===== src/rtl/value_display_pkg.sv =====
// value_display_pkg: display codes, glyph constants and FSM state encodings shared by value_display.
package value_display_pkg;
  localparam logic [3:0] CODE_CORRECT = 4'd10;
  localparam logic [3:0] CODE_WRONG = 4'd11;
  localparam logic [6:0] GLYPH_0 = 7'h3F;
  localparam logic [6:0] GLYPH_1 = 7'h06;
  localparam logic [6:0] GLYPH_2 = 7'h5B;
  localparam logic [6:0] GLYPH_3 = 7'h4F;
  localparam logic [6:0] GLYPH_4 = 7'h66;
  localparam logic [6:0] GLYPH_5 = 7'h6D;
  localparam logic [6:0] GLYPH_6 = 7'h7D;
  localparam logic [6:0] GLYPH_7 = 7'h07;
  localparam logic [6:0] GLYPH_8 = 7'h7F;
  localparam logic [6:0] GLYPH_9 = 7'h6F;
  localparam logic [6:0] GLYPH_U = 7'h3E;
  localparam logic [6:0] GLYPH_E = 7'h79;
  localparam logic [6:0] GLYPH_BLANK = 7'h00;
  localparam logic [1:0] ST_SHOW = 2'd0;
  localparam logic [1:0] ST_RES_ON = 2'd1;
  localparam logic [1:0] ST_RES_OFF = 2'd2;
  function automatic logic is_result(input logic [3:0] code);
    return code == CODE_CORRECT || code == CODE_WRONG;
  endfunction
endpackage


===== src/rtl/value_display_seg_glyph_rom.sv =====
// seg_glyph_rom: active-high 7-segment glyph {g,f,e,d,c,b,a} for a 4-bit display code.
module seg_glyph_rom
  import value_display_pkg::*;
(
  input  logic [3:0] code,
  output logic [6:0] glyph
);
  always_comb begin
    case (code)
      4'd0: glyph = GLYPH_0;
      4'd1: glyph = GLYPH_1;
      4'd2: glyph = GLYPH_2;
      4'd3: glyph = GLYPH_3;
      4'd4: glyph = GLYPH_4;
      4'd5: glyph = GLYPH_5;
      4'd6: glyph = GLYPH_6;
      4'd7: glyph = GLYPH_7;
      4'd8: glyph = GLYPH_8;
      4'd9: glyph = GLYPH_9;
      CODE_CORRECT: glyph = GLYPH_U;
      CODE_WRONG: glyph = GLYPH_E;
      default: glyph = GLYPH_BLANK;
    endcase
  end
endmodule


===== src/rtl/value_display.sv =====
// value_display: digit/result display with blinking results; VALUE_DISPLAY_STREAK_EN adds the
// correct-answer streak counter and dp indicator.
module value_display
  import value_display_pkg::*;
#(
  parameter int BLINK_CYCLES = 2_500_000,
  parameter bit COMMON_ANODE = 1'b0,
  parameter int STREAK_THRESH = 3
) (
  input  logic       clk,
  input  logic       reset,
  input  logic [3:0] value,
  output logic [6:0] seg,
  output logic       dp,
  output logic [3:0] streak
);
  logic [3:0] value_q;
  logic [1:0] state_q, state_d;
  logic [23:0] cnt_q, cnt_d;
  logic [6:0] seg_q, seg_d, glyph;
  logic entry, wrap;
  seg_glyph_rom u_rom (.code(value), .glyph(glyph));
  assign entry = value != value_q;
  assign wrap = cnt_q == 24'(BLINK_CYCLES - 1);
  always_comb begin
    state_d = entry ? (is_result(value) ? ST_RES_ON : ST_SHOW)
            : state_q == ST_SHOW ? ST_SHOW
            : wrap ? (state_q == ST_RES_ON ? ST_RES_OFF : ST_RES_ON)
            : state_q;
    cnt_d = (entry || state_q == ST_SHOW || wrap) ? 24'd0 : cnt_q + 24'd1;
    seg_d = (state_d == ST_RES_OFF ? GLYPH_BLANK : glyph) ^ {7{COMMON_ANODE}};
  end
  always_ff @(posedge clk or posedge reset) begin
    if (reset) begin
      value_q <= 4'hF;
      state_q <= ST_SHOW;
      cnt_q <= '0;
      seg_q <= {7{COMMON_ANODE}};
    end else begin
      value_q <= value;
      state_q <= state_d;
      cnt_q <= cnt_d;
      seg_q <= seg_d;
    end
  end
  assign seg = seg_q;
`ifdef VALUE_DISPLAY_STREAK_EN
  logic [3:0] streak_q, streak_d;
  logic dp_q, dp_d;
  always_comb begin
    streak_d = !entry ? streak_q
             : value == CODE_CORRECT ? (streak_q == 4'd9 ? 4'd9 : streak_q + 4'd1)
             : value == CODE_WRONG ? 4'd0
             : streak_q;
    dp_d = (int'({28'd0, streak_d}) >= STREAK_THRESH) ^ COMMON_ANODE;
  end
  always_ff @(posedge clk or posedge reset) begin
    if (reset) begin
      streak_q <= '0;
      dp_q <= COMMON_ANODE;
    end else begin
      streak_q <= streak_d;
      dp_q <= dp_d;
    end
  end
  assign streak = streak_q;
  assign dp = dp_q;
`else
  assign streak = '0;
  assign dp = COMMON_ANODE;
`endif
endmodule


===== config.mk =====
export PLATFORM = asap7
export DESIGN_NAME = value_display
export DESIGN_NICKNAME = d
export VERILOG_FILES = /design/src/rtl/value_display_pkg.sv /design/src/rtl/value_display_seg_glyph_rom.sv /design/src/rtl/value_display.sv
export SDC_FILE = /design/constraint.sdc
export NUM_CORES = 1
export LEC_CHECK = 0
export BUFFER_PORTS_ARGS = -buffer_cell BUFx4_ASAP7_75t_R
export CAP_MARGIN = 20
export CORE_ASPECT_RATIO = 0.6
export CORE_UTILIZATION = 64
export CORNER = TC
export CTS_CLUSTER_DIAMETER = 10
export CTS_CLUSTER_SIZE = 16
export DETAILED_ROUTE_END_ITERATION = 12
export PLACE_DENSITY = 0.84
export SLEW_MARGIN = 30
export SYNTH_ARGS = -nofsm -noshare
export SYNTH_HDL_FRONTEND = slang
export SYNTH_SLANG_ARGS = --single-unit
export TNS_END_PERCENT = 30

===== constraint.sdc =====
# times in ps, capacitances in fF
create_clock -name clk -period 870 [get_ports clk]
set_clock_uncertainty 15 [all_clocks]
set_input_delay 43.5 -clock clk [delete_from_list [all_inputs] [get_ports clk]]
set_output_delay 43.5 -clock clk [all_outputs]
set_load 3 [all_outputs]

; ---- Word level (Yosys, flattened, before mapping)
; Memory sizes are Yosys's and may differ from the RTL's.
; Index checks and enable logic that the tools add are counted.
[classes]
n_mux = 7
addsub = 1
div = 0
multipliers = 0
reduce_logical = 4
shift = 0
order_cmp = 0
eq_ne = 6
n_bitwise = 0
[ops]
columns = op, count
row1 = "adder 24 x 1 -> 24 bit, second input constant", 1
row2 = "== test 24 x 22 -> 1 bit, second input constant", 1
row3 = 2-to-1 mux 24 bit, 1
row4 = "== test 4 bit, second input constant", 2
row5 = 2-to-1 mux 2 bit, 4
row6 = 2-to-1 mux 7 bit, 1
row7 = != test 4 bit, 1
row8 = logical OR 1 bit, 3
row9 = "== test 2 x 1 -> 1 bit, second input constant", 1
row10 = "== test 2 bit, second input constant", 1
row11 = logical NOT 2 bit, 1
row12 = 2-to-1 mux 1 bit, 1
[totals]
romBits = 112
memories = 1
latchBits = 0
reg_bits = 37
word_cells = 23
inputBits = 6
mem_bits_rw = 0
out_inout_bits = 12
[mem_list]
columns = memory, depth, word_bits, read_ports, rd_ports_with_merged_regs, write_ports, line
row1 = (no name shown), 16, 7, 1, 0, 0, value_display_seg_glyph_rom.sv:9  ; case (code)

; ---- Longest topological paths before layout
[logic_depth]
ltp_word = 7
ltp_mapped = 7
depth_no_buf = 6

; ---- Hierarchy
; From an unflattened synthesis, not the netlist that was laid out.
[hier_totals]
hier_cells = 195
area_unflattened_um2 = 29.175
[by_module_without_submodules]
columns = module, seq_area_each_um2, instances, cells_each, area_each_um2
row1 = value_display, 14.026, 1, 163, 26.200
row2 = seg_glyph_rom, 0.000, 1, 32, 2.974

; ---- Worst setup path after synthesis
; No wires, ideal clock.
[synth_timing]
kind = register to register
startpoint = reg cnt_q[0]
endpoint = reg cnt_q[19]
setup_ps = 18.5
t_required_ps = 836.5
path_buffers = 1
stages_incl_launch_ff = 8
path_slack_ps = 472.5
period_less_slack_ps = 397.5
arrival_ps = 364.0
path_cell_list = DFFASRHQNx1 OR5x1 OR3x2 OR5x1 BUFx3 OR4x1 XOR2x2 AND2x4
[synth_between]
elab_chain_cells = 3
elab_cells_between_ends = 4
cone_classes = add/sub (1) / eq/ne (1) / mux (1) / reduce/logical (1)
[synth_lines]
columns = item, line
row1 = start: declaration, value_display.sv:19  ; logic [23:0] cnt_q, cnt_d;
row2 = start signal: assignment, value_display.sv:42  ; cnt_q <= cnt_d;
row3 = "parallel branches: the longest is 2 deep, another holds adder 24 x 1 -> 24 bit", --
row4 = 2-to-1 mux 24 bit *, value_display.sv:30  ; cnt_d = (entry || state_q == ST_SHOW || wrap) ? 24'd0 : cnt_q + 24'd1;
row5 = via cnt_d[19], value_display.sv:19
; Mark *: on every way through the listed nets, which the timed path passes.

; ---- Worst setup path after layout
; Same ends and word-level chain as after synthesis.

==> metrics <==
# IOs=18; Clk Latency, worst-skew pair=55 ps; initial drt markers=61; Distinct cells, synth=30; core area=41.47 um2; global routing usage on M2=20.70%; Fill cells=206; clock sink count=37; DR WL/cell=1.621 um; Antenna Nets Post-Route=0; Finished Cell Area=33.05 um2; Async S/R FF share, synth=100.0%; Tightest Pin Transition=120.4 ps; hpwl dp=343.9 um; placed cell area=31.61 um2; Reg2Reg Setup Slack=442 ps; Syn Inst Count=190; Slew HR=62.38%; Fin Setup TNS=0 ps; CP required=893 ps; crit-path max FO=9; Routed Wire Length=457 um; ys flop type=DFFASRHQNx1; Tmin final=427.7 ps; Resized Gates After CTS=0; CTS tree=built; post-synthesis sequential area ratio=49.28%; Pwr Density=2322 nW/um2; Clock H-tree levels=2; Starting Density=68.63%; Synth area leaders=DFFASRHQNx1 (49%), AND3x1 (5.5%), NAND2x1 (4.6%); final hold violations=0; total gr overflow=0; CTS clk-pin slew, worst paths=34 ps; Final #Nets=251; nature of the critical path endpoint=register; Max Clk Rate=2338 MHz; share of cells above drive strength 1=25.61%; vias per cell=6.741; die width=10.61 um; largest net degree at the start of global routing=38; Hold Path Class=in -> async; Initial DRT Pass Iterations=2; WP data arrival=450 ps; Root Driver=BUFx2; Reg2Reg Depth=6; Post-Syn Area=28.46 um2; Yosys warnings=1; routed via count=1,901; maxcap violations=0; first-pass GRT wire length=778 um; final setup fails=0; die area=76.01 um2; top cells by count, synth=DFFASRHQNx1 (37), AND3x1 (18), INVx1 (17); Reg2Reg Launch Point=cnt_q[0]; grt M4 use=3.339%; total track usage=8.084%; VDD IR max=817.7 uV; cell with the most instances after synthesis=DFFASRHQNx1; Critical R2R Capture=cnt_q[19]; Startpoint Class=register; Mapped Avg Cell Area=0.1498 um2; Multi-input gate area=12.64 um2; Static Leak=21.39 nW; Die H=7.165 um; top-area cell type share of the netlist area=49.28%; vias in the first global route=1,691; Num CTS Buffers=5; critical path class=reg -> reg; Synth Register Bits=37; GR M3 Demand/Resource=14.13%; PortBufs=12; final worst-path cycle share=49.16%; DRC=0; number of inserted diodes=0; GRT busiest layer=M2; Std-Cell Rows=18; Area Growth Syn to Fin=16.14%; CTS max path bufs=2; Reg area=14.03 um2; gpl congestion=0.5728; RSZ-0062 raised after global routing=false; status=finished, final reports clean; largest area contributor in the netlist=DFFASRHQNx1; final slew viol count=0
==> what timing repair did <==
item | in CTS | in global routing
hold buffers | 4 | 4
setup buffers | 0 | 0
hold endpoints to repair | 4 | 4
==> cells by family (layout without fill, tap and decap cells) <==
group,after synthesis,count (layout),synth area share [%]
DFF,37,37,49.28
other,2,42,0.3074
and+or+nand+nor,85,85,27.66
buffers and inverters,30,46,5.994
AOI/OAI and AO/OA,26,26,11.12
xor gates and xnor gates,10,10,5.635
==> cell type report <==
cell class / instances / area share (%)
multi-input combinational: 121 / 38.24
clock inverter: 1 / 0.2647
tap: 36 / 3.176
inverter: 17 / 2.250
timing repair buffer: 21 / 5.734
clock buffer: 7 / 2.338
sequential: 37 / 42.44
tie: 42 / 5.558
==> layer usage <==
layer  routed length, um  vias to the layer above
M3                   200                      163
M4                    70                       16
M1                     -                      707
M2                   177                     1015
M5                     8                        0
M7                     0                        -
M6                     0                        0
==> critical path: stages, from the launching register on <==
cell and delay [ps]:
DFFASRHQNx1 84, OR5x1 67, OR3x2 52, OR5x1 79, OR4x1 57, XOR2x2 40, AND2x4 18
==> worst max path at each step <==
stage | startpoint | end | slack, ps
global route | cnt_q[0] | cnt_q[19] | 432
CTS | cnt_q[0] | cnt_q[19] | 444
floorplan | cnt_q[0] | cnt_q[19] | 472
finish | cnt_q[0] | cnt_q[19] | 442
detailed placement | cnt_q[0] | cnt_q[19] | 451
global placement | cnt_q[0] | cnt_q[19] | 459
==> cell usage in the layout (no fill, tap or decap) <==
cell type / synthesis / routed
AND2x2: 9 / 9
AND2x4: 1 / 1
AND3x1: 18 / 18
AND4x1: 3 / 3
AND5x1: 2 / 2
AO21x1: 6 / 6
AO221x1: 2 / 2
AOI211x1: 2 / 2
AOI21x1: 1 / 1
AOI221x1: 1 / 1
BUFx10: 0 / 2
BUFx2: 12 / 13
BUFx3: 1 / 1
BUFx4: 0 / 12
DFFASRHQNx1: 37 / 37
INVx1: 17 / 17
INVx4: 0 / 1
NAND2x1: 15 / 15
NOR2x1: 9 / 9
NOR3x1: 1 / 1
OA211x2: 2 / 2
OA21x2: 4 / 4
OA31x2: 1 / 1
OAI21x1: 7 / 7
OR2x2: 6 / 6
OR3x1: 10 / 10
OR3x2: 1 / 1
OR4x1: 7 / 7
OR5x1: 3 / 3
TIEHIx1: 1 / 37
TIELOx1: 1 / 5
XNOR2x2: 5 / 5
XOR2x2: 5 / 5
==> per-stage QoR <==
step / power, mW / hold slack [ps] / utilization (%) / setup WS [ps] / cells
2_1_floorplan: 0.04222 / 18.12 / - / 472.5 / 230
3_3_place_gp: 0.04430 / 48.72 / 76.23 / 459.5 / 266
3_5_place_dp: 0.04448 / 49.36 / 76.23 / 451.1 / 266
4_1_cts: 0.07649 / 2.157 / 79.01 / 443.7 / 278
5_1_grt: 0.07918 / 14.29 / 79.71 / 431.7 / 282
6_report: 0.07676 / 13.12 / 79.71 / 442.3 / 282
==> sequential cells by signal (all words and copies together) (netlist names) <==
signal   cells
cnt_q       24
value_q      4
state_q      2
seg          7
==> report_power, final <==
group	internal [mW]	leakage, nW	switching (mW)
sequential	0.0322	5.65	0.000426
combinational	0.00470	14.7	0.00663
clock	0.0160	1.06	0.0168
total	0.0529	21.4	0.0238
(Power assumes the default switching activity.)
